==> config.mk <==
export PLATFORM = ihp-sg13g2
export DESIGN_NAME = adc_capture_ctrl
export DESIGN_NICKNAME = d
export VERILOG_FILES = /design/src/rtl/adc_capture_pkg.sv /design/src/rtl/adc_trig_detect.sv /design/src/rtl/adc_capture_ctrl.sv
export SDC_FILE = /design/constraint.sdc
export NUM_CORES = 1
export LEC_CHECK = 0
export ABC_AREA = 1
export BUFFER_PORTS_ARGS = -buffer_cell sg13g2_buf_4
export CORE_MARGIN = 24
export CORE_UTILIZATION = 61
export CTS_BUF_LIST = sg13g2_buf_8
export CTS_CLUSTER_SIZE = 5
export DETAILED_ROUTE_END_ITERATION = 7
export HOLD_SLACK_MARGIN = 0.15
export PLACE_DENSITY = 0.88
export SKIP_CTS_REPAIR_TIMING = 1
export SLEW_MARGIN = 20
export SYNTH_ARGS = -nofsm -noshare
export SYNTH_HDL_FRONTEND = slang
export SYNTH_SLANG_ARGS = --single-unit
==> constraint.sdc <==
create_clock -name clk -period 2.7 [get_ports clk]
set_input_delay 0.27 -clock clk [delete_from_list [all_inputs] [get_ports clk]]
set_output_delay 0.27 -clock clk [all_outputs]
set_load 0.05 [all_outputs]
==> src/rtl/adc_capture_pkg.sv <==
// rtl/adc_capture_pkg.sv - shared state encoding and trigger mode constants for the ADC capture sequencer
package adc_capture_pkg;

  typedef enum logic [1:0] {
    IDLE    = 2'd0,
    ARMED   = 2'd1,
    CAPTURE = 2'd2,
    DONE    = 2'd3
  } state_t;

  localparam logic [1:0] TRIG_IMM  = 2'd0;
  localparam logic [1:0] TRIG_RISE = 2'd1;
  localparam logic [1:0] TRIG_FALL = 2'd2;

endpackage

==> src/rtl/adc_trig_detect.sv <==
// rtl/adc_trig_detect.sv - two-stage ADC sample pipeline and threshold-crossing trigger detector
module adc_trig_detect
  import adc_capture_pkg::*;
#(
  parameter int PRECISION = 10
) (
  input  logic                 clk,
  input  logic                 rst,
  input  logic [PRECISION-1:0] adc_code,
  input  logic [1:0]           trig_mode,
  input  logic [PRECISION-1:0] trig_level,
  output logic [PRECISION-1:0] sample_out,
  output logic                 trig_hit
);

  logic [PRECISION-1:0] s1;
  logic [PRECISION-1:0] s2;
  logic                 rise_hit;
  logic                 fall_hit;

  always_ff @(posedge clk) begin
    if (rst) begin
      s1 <= '0;
      s2 <= '0;
    end else begin
      s1 <= adc_code;
      s2 <= s1;
    end
  end

  // s1 is the newest sample, s2 the one before it
  assign rise_hit   = (s2 < trig_level) && (s1 >= trig_level);
  assign fall_hit   = (s2 >= trig_level) && (s1 < trig_level);
  assign sample_out = s2;

  always_comb begin
    trig_hit = 1'b1;
    case (trig_mode)
      TRIG_RISE: trig_hit = rise_hit;
      TRIG_FALL: trig_hit = fall_hit;
      default:   trig_hit = 1'b1;
    endcase
  end

endmodule

==> src/rtl/adc_capture_ctrl.sv <==
// rtl/adc_capture_ctrl.sv - arms on a start edge, waits for a trigger, then writes capture_len samples to the FIFO
module adc_capture_ctrl
  import adc_capture_pkg::*;
#(
  parameter int PRECISION = 10,
  parameter int LEN_WIDTH = 16
) (
  input  logic                 clk,
  input  logic                 rst,
  input  logic                 start,
  input  logic                 abort,
  input  logic [1:0]           trig_mode,
  input  logic [PRECISION-1:0] trig_level,
  input  logic [LEN_WIDTH-1:0] capture_len,
  input  logic [PRECISION-1:0] adc_code,
  input  logic                 fifo_full,
  output logic                 fifo_wr_en,
  output logic [PRECISION-1:0] fifo_din,
  output logic [1:0]           state,
  output logic                 busy,
  output logic                 done,
  output logic                 overflow,
  output logic [LEN_WIDTH-1:0] samples_written
);

  state_t               state_q;
  logic                 start_d;
  logic                 start_p;
  logic                 trig_hit;
  logic [LEN_WIDTH-1:0] len_q;
  logic [1:0]           mode_q;
  logic [PRECISION-1:0] level_q;

  adc_trig_detect #(
    .PRECISION (PRECISION)
  ) u_trig (
    .clk        (clk),
    .rst        (rst),
    .adc_code   (adc_code),
    .trig_mode  (mode_q),
    .trig_level (level_q),
    .sample_out (fifo_din),
    .trig_hit   (trig_hit)
  );

  assign start_p    = start & ~start_d;
  // abort gates the write in the same cycle so an aborted capture never writes again
  assign fifo_wr_en = (state_q == CAPTURE) & ~fifo_full & ~abort;
  assign state      = state_q;
  assign busy       = (state_q == ARMED) || (state_q == CAPTURE);
  assign done       = (state_q == DONE);

  always_ff @(posedge clk) begin
    if (rst) begin
      state_q         <= IDLE;
      start_d         <= 1'b0;
      len_q           <= '0;
      mode_q          <= TRIG_IMM;
      level_q         <= '0;
      samples_written <= '0;
      overflow        <= 1'b0;
    end else begin
      start_d <= start;
      if (abort) begin
        state_q <= IDLE;
      end else begin
        case (state_q)
          IDLE, DONE: begin
            if (start_p) begin
              len_q           <= capture_len;
              mode_q          <= trig_mode;
              level_q         <= trig_level;
              samples_written <= '0;
              overflow        <= 1'b0;
              state_q         <= (capture_len == '0) ? DONE : ARMED;
            end
          end
          ARMED: begin
            if (trig_hit) state_q <= CAPTURE;
          end
          CAPTURE: begin
            if (fifo_full) begin
              overflow <= 1'b1;
            end else begin
              samples_written <= samples_written + 1'b1;
              if (samples_written == len_q - 1'b1) state_q <= DONE;
            end
          end
          default: state_q <= IDLE;
        endcase
      end
    end
  end

endmodule

==> ihp-sg13g2_excerpts/config.mk <==
# Some lines of ihp-sg13g2/config.mk
# A value set with ?= is a default, which the design's own settings replace.
export DONT_USE_CELLS += \
sg13g2_lgcp_1 \
sg13g2_sighold \
sg13g2_slgcp_1 \
sg13g2_dfrbp_2
export IO_PLACER_V ?= Metal2
export IO_PLACER_H ?= Metal3
export CORE_MARGIN ?= 17.5
export PLACE_DENSITY ?= 0.65
export MIN_ROUTING_LAYER    ?= Metal2
export MAX_ROUTING_LAYER    ?= Metal5
==> ihp-sg13g2_excerpts/tech.lef <==
# Some lines of ihp-sg13g2/lef/sg13g2_tech.lef
LAYER Metal2
  TYPE ROUTING ;
  DIRECTION VERTICAL ;
  PITCH 0.48 ;
  WIDTH 0.20 ;
END Metal2
LAYER Metal3
  TYPE ROUTING ;
  DIRECTION HORIZONTAL ;
  PITCH 0.42 ;
  WIDTH 0.20 ;
END Metal3
LAYER Metal4
  TYPE ROUTING ;
  DIRECTION VERTICAL ;
  PITCH 0.48 ;
  WIDTH 0.20 ;
END Metal4
LAYER Metal5
  TYPE ROUTING ;
  DIRECTION HORIZONTAL ;
  PITCH 0.42 ;
  WIDTH 0.20 ;
END Metal5
# Some lines of ihp-sg13g2/lef/sg13g2_stdcell.lef
SITE CoreSite
  CLASS CORE ;
  SIZE 0.48 BY 3.78 ;
END CoreSite
==> ihp-sg13g2_excerpts/setRC.tcl <==
# Some lines of ihp-sg13g2/setRC.tcl
# Resistance in kohm and capacitance in pF, per um of wire. Final timing uses extracted values instead.
set_layer_rc -layer Metal2 -resistance 2.53519E-03 -capacitance 1.69121E-04
set_layer_rc -layer Metal3 -resistance 1.54329E-03 -capacitance 1.82832E-04
set_layer_rc -layer Metal4 -resistance 6.31424E-04 -capacitance 1.66454E-04
set_layer_rc -layer Metal5 -resistance 6.84051E-04 -capacitance 8.57431E-05
set_wire_rc -signal -resistance 2.07259E-03 -capacitance 1.73072E-04
set_wire_rc -clock -resistance 2.48603E-03 -capacitance 1.44812E-04
==> ihp-sg13g2_excerpts/cells.lib <==
/* Parts of the Liberty data used for synthesis and timing (excerpt, values as in the source).
   Cells: for some kinds of gate, the type with the most total area after synthesis of run 1. It
   also covers part of the worst setup path after layout of run 1. Delay tables are given for some
   arcs of that path, cut to the rows and columns near its slews and loads. Where several tables fit
   an arc's edges, the slowest sets its delay; tables that set no delay on this path are left out.
   Everything else is left out. */
/* ihp-sg13g2/lib/sg13g2_stdcell_typ_1p20V_25C.lib */
library (sg13g2_stdcell_typ_1p20V_25C) {
  delay_model : table_lookup;
  capacitive_load_unit (1,pf);
  leakage_power_unit : "1pW";
  time_unit : "1ns";
  voltage_unit : "1V";
  nom_temperature : 25;
  nom_voltage : 1.2;
  operating_conditions (sg13g2_stdcell_typ_1p20V_25C) {
    process : 1;
    temperature : 25;
    voltage : 1.2;
  }
  lu_table_template (TIMING_DELAY_7x7ds1) {
    variable_1 : input_net_transition;
    variable_2 : total_output_net_capacitance;
  }
  cell (sg13g2_dfrbpq_1) {
    area : 48.9888;
    cell_leakage_power : 510.516;
    pin (Q) {
      direction : "output";
      function : "IQ";
    }
    pin (CLK) {
      direction : "input";
      capacitance : 0.00276968;
    }
    pin (D) {
      direction : "input";
      capacitance : 0.00141962;
    }
    pin (RESET_B) {
      direction : "input";
      capacitance : 0.00508666;
    }
    ff (IQ,IQN) {
      clear : "RESET_B'";
      clocked_on : "CLK";
      next_state : "D";
    }
  }
  cell (sg13g2_inv_1) {
    area : 5.4432;
    cell_leakage_power : 63.0032;
    pin (Y) {
      direction : "output";
      function : "!(A)";
      timing () {
        related_pin : "A";
        timing_sense : negative_unate;
        timing_type : combinational;
        cell_rise (TIMING_DELAY_7x7ds1) {
          index_1 ("0.0966, 0.174, 0.3294, 0.6408");
          index_2 ("0.001, 0.0234, 0.039");
          values ( \
            "0.0398334, 0.127379, 0.172342", \
            "0.0494593, 0.16103, 0.211237", \
            "0.06145, 0.213087, 0.276414", \
            "0.0755205, 0.288689, 0.374069" \
          );
        }
      }
    }
    pin (A) {
      direction : "input";
      capacitance : 0.00286745;
    }
  }
  cell (sg13g2_nand2_1) {
    area : 7.2576;
    cell_leakage_power : 81.2456;
    pin (Y) {
      direction : "output";
      function : "!(A*B)";
    }
    pin (A) {
      direction : "input";
      capacitance : 0.00288593;
    }
    pin (B) {
      direction : "input";
      capacitance : 0.00297812;
    }
  }
  cell (sg13g2_nor4_1) {
    area : 10.8864;
    pin (Y) {
      direction : "output";
      function : "!(A+B+C+D)";
      timing () {
        related_pin : "D";
        timing_sense : negative_unate;
        timing_type : combinational;
        cell_rise (TIMING_DELAY_7x7ds1) {
          index_1 ("0.0186, 0.0966");
          index_2 ("0.001, 0.0234");
          values ( \
            "0.0712824, 0.340684", \
            "0.0957404, 0.36616" \
          );
        }
      }
    }
    pin (A) {
      direction : "input";
      capacitance : 0.00298675;
    }
    pin (B) {
      direction : "input";
      capacitance : 0.003003;
    }
    pin (C) {
      direction : "input";
      capacitance : 0.00297233;
    }
    pin (D) {
      direction : "input";
      capacitance : 0.00283259;
    }
  }
  cell (sg13g2_o21ai_1) {
    area : 9.072;
    pin (Y) {
      direction : "output";
      function : "!((A1+A2)*B1)";
      timing () {
        related_pin : "B1";
        timing_sense : negative_unate;
        timing_type : combinational;
        when : "(!A1 * A2)";
        cell_fall (TIMING_DELAY_7x7ds1) {
          index_1 ("0.174, 0.3294");
          index_2 ("0.039, 0.0648, 0.108");
          values ( \
            "0.268314, 0.376429, 0.554242", \
            "0.332275, 0.450627, 0.633447" \
          );
        }
      }
    }
    pin (A1) {
      direction : "input";
      capacitance : 0.00337155;
    }
    pin (A2) {
      direction : "input";
      capacitance : 0.0033406;
    }
    pin (B1) {
      direction : "input";
      capacitance : 0.00320963;
    }
  }
  cell (sg13g2_xnor2_1) {
    area : 14.5152;
    pin (Y) {
      direction : "output";
      function : "!(A^B)";
      timing () {
        related_pin : "B";
        timing_sense : positive_unate;
        timing_type : combinational;
        when : "A";
        cell_rise (TIMING_DELAY_7x7ds1) {
          index_1 ("0.174, 0.3294");
          index_2 ("0.001, 0.0234");
          values ( \
            "0.121679, 0.190904", \
            "0.151833, 0.223555" \
          );
        }
      }
    }
    pin (A) {
      direction : "input";
      capacitance : 0.00562179;
    }
    pin (B) {
      direction : "input";
      capacitance : 0.00508831;
    }
  }
}
# Yosys cells after proc, flatten, opt, wreduce, memory -nomap -nowiden
# Index checks and enable logic that the tools add are counted.
# op_classes
n_addsub	2
magnitude_cmp	4
eq_ne	11
mux	13
n_bitwise	6
reduce_logical	12
# ops
op	n
16-bit two-way mux	2
16-bit one-hot mux with 2 select lines	1
10-bit >= comparator	2
10-bit less-than comparator	2
16-bit by 1-bit adder with 16-bit output (second input constant)	1
16-bit equality test	1
16-bit zero test	1
16-bit by 1-bit subtractor with 16-bit output (second input constant)	1
4-bit AND reduction	3
2-bit two-way mux	5
2-bit inequality test (second input constant)	4
2-bit equality test (second input constant)	3
2-bit one-hot mux with 3 select lines	1
2-bit by 1-bit equality test with 1-bit output (second input constant)	2
1-bit one-hot mux with 2 select lines	2
2-bit OR reduction	2
1-bit bitwise AND	3
1-bit inverter	3
3-bit AND reduction	1
1-bit logical AND	2
2-bit zero test	1
1-bit two-way mux	2
2-bit by 1-bit inequality test with 1-bit output (second input constant)	1
2-bit nonzero test	1
1-bit logical OR	1
# word_totals
reg_bits	68
in_bits	43

# Depth between registers and ports, before layout
# Gate-level depths: netlist of run 1.
# depth
depth_word	5
depth_mapped	20

# By module
# A second synthesis of run 1 with hierarchy kept.
# unflattened
hier_cells	476
hier_area_um2	6736.6
# by_module_without_submodules
mod	n_inst	cells_per_inst	area_per_inst_um2	seq_area_each_um2
adc_capture_ctrl	1	350	4840.8	2351.5
adc_trig_detect	1	126	1895.8	979.8

# Worst setup path before layout of run 1
# No wires, ideal clock.
# synth_path
kind	register to register
from	register state_q[0] (netlist: state[0])
to	register samples_written[10]
setup_ns	0.124
arrival_ns	1.929
t_required_ns	2.576
setup_slack_ns	0.647
stages_incl_launch_ff	13
period_less_slack_ns	2.053
cell_sequence	dfrbpq_1 -> xor2_1 -> a21oi_1 -> nor3_1 -> o21ai_1 -> buf_2 -> inv_1 -> nand2_1 -> nor2_1 -> nand2_1 -> nor4_1 -> xnor2_1 -> nor2_1
# synth_via
elab_chain_cells	4
word_cells_on_any_way	9
# synth_lines
item	line_no	source
from (decl)	adc_capture_ctrl.sv:26	state_t state_q;
from (signal assigned)	adc_capture_ctrl.sv:75	state_q <= (capture_len == '0) ? DONE : ARMED;
2-bit equality test or 2-bit zero test (tied branches)	adc_capture_ctrl.sv:67	case (state_q)
2-bit OR reduction	adc_capture_ctrl.sv:67	
2-bit inequality test (no line) or 2-bit nonzero test (tied branches)	--	
4-bit AND reduction (no line)	--	
to (signal assigned)	adc_capture_ctrl.sv:85	samples_written <= samples_written + 1'b1;
to (decl)	adc_capture_ctrl.sv:23	output logic [LEN_WIDTH-1:0] samples_written
# Parallel ways exist; a longest one is shown, timed or not.
# A chain may end at the register's enable or synchronous reset.

# Final worst setup path of run 1
# Same ends and word-level chain as after synthesis.

# Cells and area after synthesis of run 1, for the excerpt's cell types
# synth_cells_by_type
cell_type	n	area_um2
dfrbpq_1	68	3331.2
nand2_1	79	573.4
inv_1	72	391.9
o21ai_1	42	381.0
xnor2_1	14	203.2
nor4_1	7	76.2
other types (17)	180	1599.8
total	462	6556.8

# Slew, load and delay along the final worst setup path of run 1
# Loads are pin plus wire capacitance. Wire resistance can move a delay away from a plain table lookup.
# layout_launch
kind	register to register
launch_clk_at_ns	0.2243
# layout_arcs
cell_type	arc	edge_in_out	wire_delay_in_ns	input_transition_ns	load_pF	arc_delay_ns
dfrbpq_1	CLK -> Q	rise -> rise	0.0000	0.0292	0.0312	0.2480
xor2_1	A -> X	rise -> rise	0.0008	0.1322	0.0129	0.1904
a21oi_1	B1 -> Y	rise -> fall	0.0001	0.1352	0.0120	0.0929
nor3_1	C -> Y	fall -> rise	0.0002	0.0857	0.0145	0.1999
o21ai_1	B1 -> Y	rise -> fall	0.0002	0.2148	0.0448	0.3092
inv_1	A -> Y	fall -> rise	0.0014	0.2800	0.0120	0.1256
nand2_1	A -> Y	rise -> fall	0.0000	0.1034	0.0078	0.0891
nor2_1	B -> Y	fall -> rise	0.0000	0.0676	0.0108	0.1112
nand2_1	A -> Y	rise -> fall	0.0001	0.1096	0.0113	0.1088
nor4_1	D -> Y	fall -> rise	0.0001	0.0873	0.0115	0.2194
xnor2_1	B -> Y	rise -> rise	0.0001	0.2455	0.0037	0.1439
nor2_1	B -> Y	rise -> fall	0.0000	0.0958	0.0023	0.0475
# layout_path_end
arrival_ns	2.1132
t_required_ns	2.8024
setup_slack_ns	0.6891

==> results of run 1 <==
[cell families after synthesis]
kind of cell | Yosys count
compound gates | 95
xor+xnor | 16
buf+inv | 86
flops | 68
other cells | 1
simple gates | 196
[cell usage after synthesis]
cell type,count
nand2_1,79
inv_1,72
dfrbpq_1,68
nor2_1,48
o21ai_1,42
a21oi_1,38
nor3_1,16
nor2b_1,15
nand3_1,14
xnor2_1,14
buf_1,13
a22oi_1,12
nor4_1,7
nand4_1,6
nand2b_1,5
a221oi_1,3
and2_1,2
nor3_2,2
xor2_1,2
buf_2,1
nand3b_1,1
nor2_2,1
tiehi,1
[layout make-up]
type / count / area [um^2] / area share (%)
clock buffers: 17 / 401.0 / 4.664
inverters: 72 / 391.9 / 4.559
flip-flops and latches: 68 / 3331 / 38.75
repair buffers: 90 / 1190 / 13.85
multi-input cells: 307 / 2723 / 31.68
tie cells: 68 / 493.5 / 5.741
clock inverters: 12 / 65.32 / 0.7598
[power by group]
group / switching, uW / internal (uW) / total, uW
combinational: 171 / 119 / 290
clock: 289 / 471 / 760
sequential: 21.9 / 1420 / 1440
[stage by stage]
stage | hold slack [ps] | cell area, um^2 | utilization, % | std cells
4_1_cts | 187.0 | 8597 | 84.37 | 634
5_1_grt | 175.9 | 8597 | 84.37 | 634
3_3_place_gp | 261.4 | 8130 | 79.79 | 605
3_5_place_dp | 268.4 | 8130 | 79.79 | 605
6_report | 194.8 | 8597 | 84.37 | 634
2_1_floorplan | 257.7 | 7044 | - | 529
[final timing paths]
check | from | end | slack [ps] | cells after the start
worst min-delay path | adc_code[2] | u_trig.s1[2] | 190 | 2
worst max register to register | state[0] | samples_written[10] | 690 | 11
worst max-delay path | state[0] | samples_written[10] | 690 | 11
worst min register to register | u_trig.s1[0] | u_trig.sample_out[0] | 270 | 1
[worst max-delay path: stages, from the launching register on]
cell	delay (ps)
dfrbpq_1	250
xor2_1	190
a21oi_1	90
nor3_1	200
o21ai_1	310
inv_1	130
nand2_1	90
nor2_1	110
nand2_1	110
nor4_1	220
xnor2_1	140
nor2_1	50
[flip-flops by register name, indices dropped and copies added, names as in the netlist]
register / cells
samples_written: 16
u_trig.sample_out: 10
overflow: 1
level_q: 10
start_d: 1
state: 2
mode_q: 2
u_trig.s1: 10
len_q: 16
[layer usage]
| metal | vias to the layer above | wire length, um | GRT usage, % |
|---|---|---|---|
| Metal3 | 175 | 5173 | 11.25 |
| Metal2 | 1462 | 7102 | 22.04 |
| Metal1 | 1823 | - | - |
| Metal4 | 0 | 1094 | 0.5050 |
| Metal5 | - | 0 | 0 |
==> impl_metrics.env, run 1 <==
export IMPL_fin_crit_ps=2011
export IMPL_leakagePower_uw=0.1609
export IMPL_setup_viol=0
export IMPL_num_vias=3460
export IMPL_synthToLayoutAreaGrowth_pct=31.10
export IMPL_outcome="finished, violations left"
export IMPL_ir_drop_mv=3.053
export IMPL_taps=0
export IMPL_drc=0
export IMPL_yosys_area_share_simple_pct=24.27
export IMPL_cts_sinks=68
export IMPL_antenna_left=0
export IMPL_synth_compound_area_share_pct=13.72
export IMPL_port_buffers=74
export IMPL_rows=26
export IMPL_synth_top_area_share_pct=50.81
export IMPL_cp_required_ps=2800
export IMPL_clockRootBuffer="buf_8"
export IMPL_grt_pass1_vias=3346
export IMPL_hpwl_um=10750
export IMPL_grt_use_total_pct=8.117
export IMPL_violations="max-fanout violations"
export IMPL_synthXorXnorAreaFrac_pct=3.542
export IMPL_gp_congestion=0.5141
export IMPL_initial_core_util_pct=64.35
export IMPL_power_uw=2492
export IMPL_grt_max_degree=17
export IMPL_synth_cells=462
export IMPL_cp_arrival_ps=2110
export IMPL_tns_ps=0
export IMPL_yosys_warnings=1
export IMPL_layout_commonest_cell="inv_1"
export IMPL_yosys_top_cells_area="dfrbpq_1, nand2_1, inv_1"
export IMPL_yosysSeqAreaShare_pct=50.81
export IMPL_drv_fanout=1
export IMPL_end_kind="register"
export IMPL_cts_made_buffers=17
export IMPL_yosys_mux_area_fraction_pct=0
export IMPL_die_y_um=151.7
export IMPL_slew_viol_final=0
export IMPL_grt_pass1_wl_um=21280
export IMPL_synth_area_leader_cell="dfrbpq_1"
export IMPL_syn_area_um2=6557
export IMPL_relSlewSlack_pct=81.09
export IMPL_start_kind="register"
export IMPL_wl_um=13370
export IMPL_final_cell_mix="inv_1, nand2_1, buf_4"
export IMPL_antenna_cells=0
export IMPL_cp_max_fo=8
export IMPL_dr_pass1_iters=4
export IMPL_fin_crit_sh_pct=74.48
export IMPL_timing_max_cap_violations=0
export IMPL_h_tree_depth=4
export IMPL_drive_gt1_share_pct=14.83
export IMPL_post_drt_wl_per_cell_um=21.09
export IMPL_cts_buffer_depth=2
export IMPL_overflow=0
export IMPL_die_area_um2=23010
export IMPL_ys_types=23
export IMPL_fmax_mhz=497.3
export IMPL_fillers=385
export IMPL_antenna_found_initial=0
export IMPL_final_hold_viol_count=0
export IMPL_ys_ff_latch=68
export IMPL_core_area_um2=10190
export IMPL_num_nets_final=667
export IMPL_clkLatencyLatePin_ps=220
export IMPL_via_per_inst=5.457
export IMPL_layout_setup_ws_ps=689.1
export IMPL_grt_setup_unrepaired="false"
export IMPL_die_width_um=151.7
export IMPL_synth_comb_area_leader="simple AND/OR/NAND/NOR gates"
export IMPL_hold_path_class="input port to register"
export IMPL_path_clk_slew_ps=30
export IMPL_drt_initial_drc_count=275
export IMPL_crit_type="register to register"
export IMPL_avgSynthCellArea_um2=14.19
export IMPL_fin_skew_ps=5.739
export IMPL_cts_tree="done"
export IMPL_post_place_ws_ps=719.4
export IMPL_power_density_nw_per_um2=289.9
export IMPL_worstMarginPinSlew_ps=474.2
export IMPL_io_pins=75
Power figures use the tool's default switching activity.
==> run 2, diff against run 1 <==
CORE_UTILIZATION = 52   (was 61)
PLACE_DENSITY = 0.8   (was 0.88)
clock period = 1.81 ns   (was 2.7 ns; I/O delays follow)
==> impl_metrics.env, run 2 (synthesis gave the netlist of run 1 again) <==
export IMPL_outcome="finished, violations left"
export IMPL_violations="max-fanout violations"
export IMPL_antenna_left=0
export IMPL_antenna_cells=0
export IMPL_crit_type="register to register"
export IMPL_grt_pass1_vias=3155
export IMPL_start_kind="register"
export IMPL_cp_slowest_cell="dfrbpq_1"
export IMPL_cts_tree="done"
export IMPL_clkLatencyLatePin_ps=220
export IMPL_p_sw_share_pct=19.07
export IMPL_use_metal3_pct=9.753
export IMPL_hold_path_class="input port to register"
export IMPL_num_nets_final=694
export IMPL_port_buffers=74
export IMPL_fmax_mhz=566.3
export IMPL_ir_drop_mv=3.210
export IMPL_h_tree_depth=4
export IMPL_overflow=0
export IMPL_fin_cells=661
export IMPL_layout_commonest_cell="inv_1"
export IMPL_drt_initial_drc_count=203
export IMPL_via_per_inst=5.136
export IMPL_grt_use_total_pct=6.996
export IMPL_taps=0
export IMPL_die_area_um2=25690
export IMPL_power_density_nw_per_um2=417.3
export IMPL_use_metal2_pct=19.24
export IMPL_num_vias=3395
export IMPL_wl_um=13310
export IMPL_grt_setup_unrepaired="true"
export IMPL_path_clk_slew_ps=30
export IMPL_p_comb_share_pct=12.7
export IMPL_dr_pass1_iters=4
export IMPL_worstMarginPinSlew_ps=513.6
export IMPL_max_stage_delay_ps=200
export IMPL_reg_largest_list="len_q x16, samples_written x16"
export IMPL_leakagePower_uw=0.2672
export IMPL_gp_congestion=0.5007
export IMPL_crit_path_cell_trace="inv_1 > nand4_1 > nor3_2 > nand4_1 > buf_2 > nor3_2 > nand4_1 > nand2_1 > nor2_1 > nor2_1 > nand3_1 > nand2_2 > nand3_1 > a21oi_1"
export IMPL_cts_buffer_depth=2
export IMPL_post_drt_wl_per_cell_um=20.13
export IMPL_antenna_found_initial=0
export IMPL_switchingPower_uw=716.0
export IMPL_fin_crit_sh_pct=97.56
export IMPL_placed_area_um2=8197
export IMPL_clockRootBuffer="buf_8"
export IMPL_cts_made_buffers=17
export IMPL_die_width_um=160.3
export IMPL_slew_viol_final=0
export IMPL_intPower_uw=3038
export IMPL_path_buf_inv=2
export IMPL_cp_required_ps=1910
export IMPL_relSlewSlack_pct=79.52
export IMPL_cts_sinks=68
export IMPL_io_pins=75
export IMPL_die_y_um=160.3
export IMPL_cpMostUsedCell="nand4_1"
export IMPL_grt_max_degree=17
export IMPL_timing_max_cap_violations=0
export IMPL_tns_ps=0
export IMPL_final_hold_viol_count=0
export IMPL_fin_skew_ps=3.547
export IMPL_cp_arrival_ps=1860
export IMPL_gr_usage_metal4_pct=0.1049
export IMPL_setup_viol=0
export IMPL_initial_core_util_pct=53.49
export IMPL_utilization_pct=73.38
export IMPL_core_area_um2=12260
export IMPL_rows=29
export IMPL_drc=0
export IMPL_power_uw=3754
export IMPL_dp_cells=610
export IMPL_hpwl_um=10650
export IMPL_drive_gt1_share_pct=16.49
export IMPL_cp_max_fo=4
export IMPL_grt_busiest_layer="Metal2"
export IMPL_final_cell_mix="inv_1, nand2_1, buf_4"
export IMPL_drv_fanout=1
export IMPL_synthToLayoutAreaGrowth_pct=37.19
export IMPL_p_clk_share_pct=29.9
export IMPL_cp_top_family="simple AND/OR/NAND/NOR gates"
export IMPL_end_kind="register"
export IMPL_design_area_um2=8996
export IMPL_grt_pass1_wl_um=20130
export IMPL_power_frac_seq_pct=57.4
export IMPL_fin_crit_ps=1766
==> run 2: worst paths after layout <==
kind	startpoint	endpoint	slack [ps]	cells past startpoint
min	trig_level[9]	level_q[9]	160	3
max	len_q[4]	state[0]	40	14
max reg2reg	len_q[4]	state[0]	40	14
min reg2reg	u_trig.s1[0]	u_trig.sample_out[0]	270	1
==> run 2: worst reg2reg max path: cells and delay by family (launching register included) <==
family / cells / stage delay [ps]
simple gates: 11 / 1170
flops: 1 / 200
buf+inv: 2 / 180
compound gates: 1 / 80
==> run 2: layout make-up <==
| cell class | instances | area [um^2] |
|---|---|---|
| inverter | 72 | 393.7 |
| clock buffer | 17 | 401.0 |
| tie | 68 | 493.5 |
| fill | 548 | 3264 |
| clock inverter | 12 | 65.32 |
| multi-input combinational | 307 | 2772 |
| sequential | 68 | 3339 |
| timing repair buffer | 117 | 1531 |
==> run 2: layer usage <==
layer	part of all wire, %	wire length, um
Metal4	5.8	767
Metal3	39	5182
Metal5	0	0
Metal2	55	7355
==> run 2: power groups by stage <==
| stage | logic [uW] | registers, uW | clock network, uW |
|---|---|---|---|
| 2_1_floorplan | 271 | 2180 | 0 |
| 3_3_place_gp | 412 | 2170 | 0 |
| 3_5_place_dp | 428 | 2170 | 0 |
| 4_1_cts | 429 | 2150 | 1150 |
| 5_1_grt | 532 | 2160 | 1210 |
| 6_report | 477 | 2160 | 1120 |
==> run 2: per-stage QoR <==
step / hold WS, ps / worst slack [ps]
3_3_place_gp: 264.2 / 170.0
3_5_place_dp: 266.8 / 33.38
6_report: 162.9 / 44.18
2_1_floorplan: 257.7 / 13.79
5_1_grt: 150.8 / -131.7
4_1_cts: 91.88 / 16.41
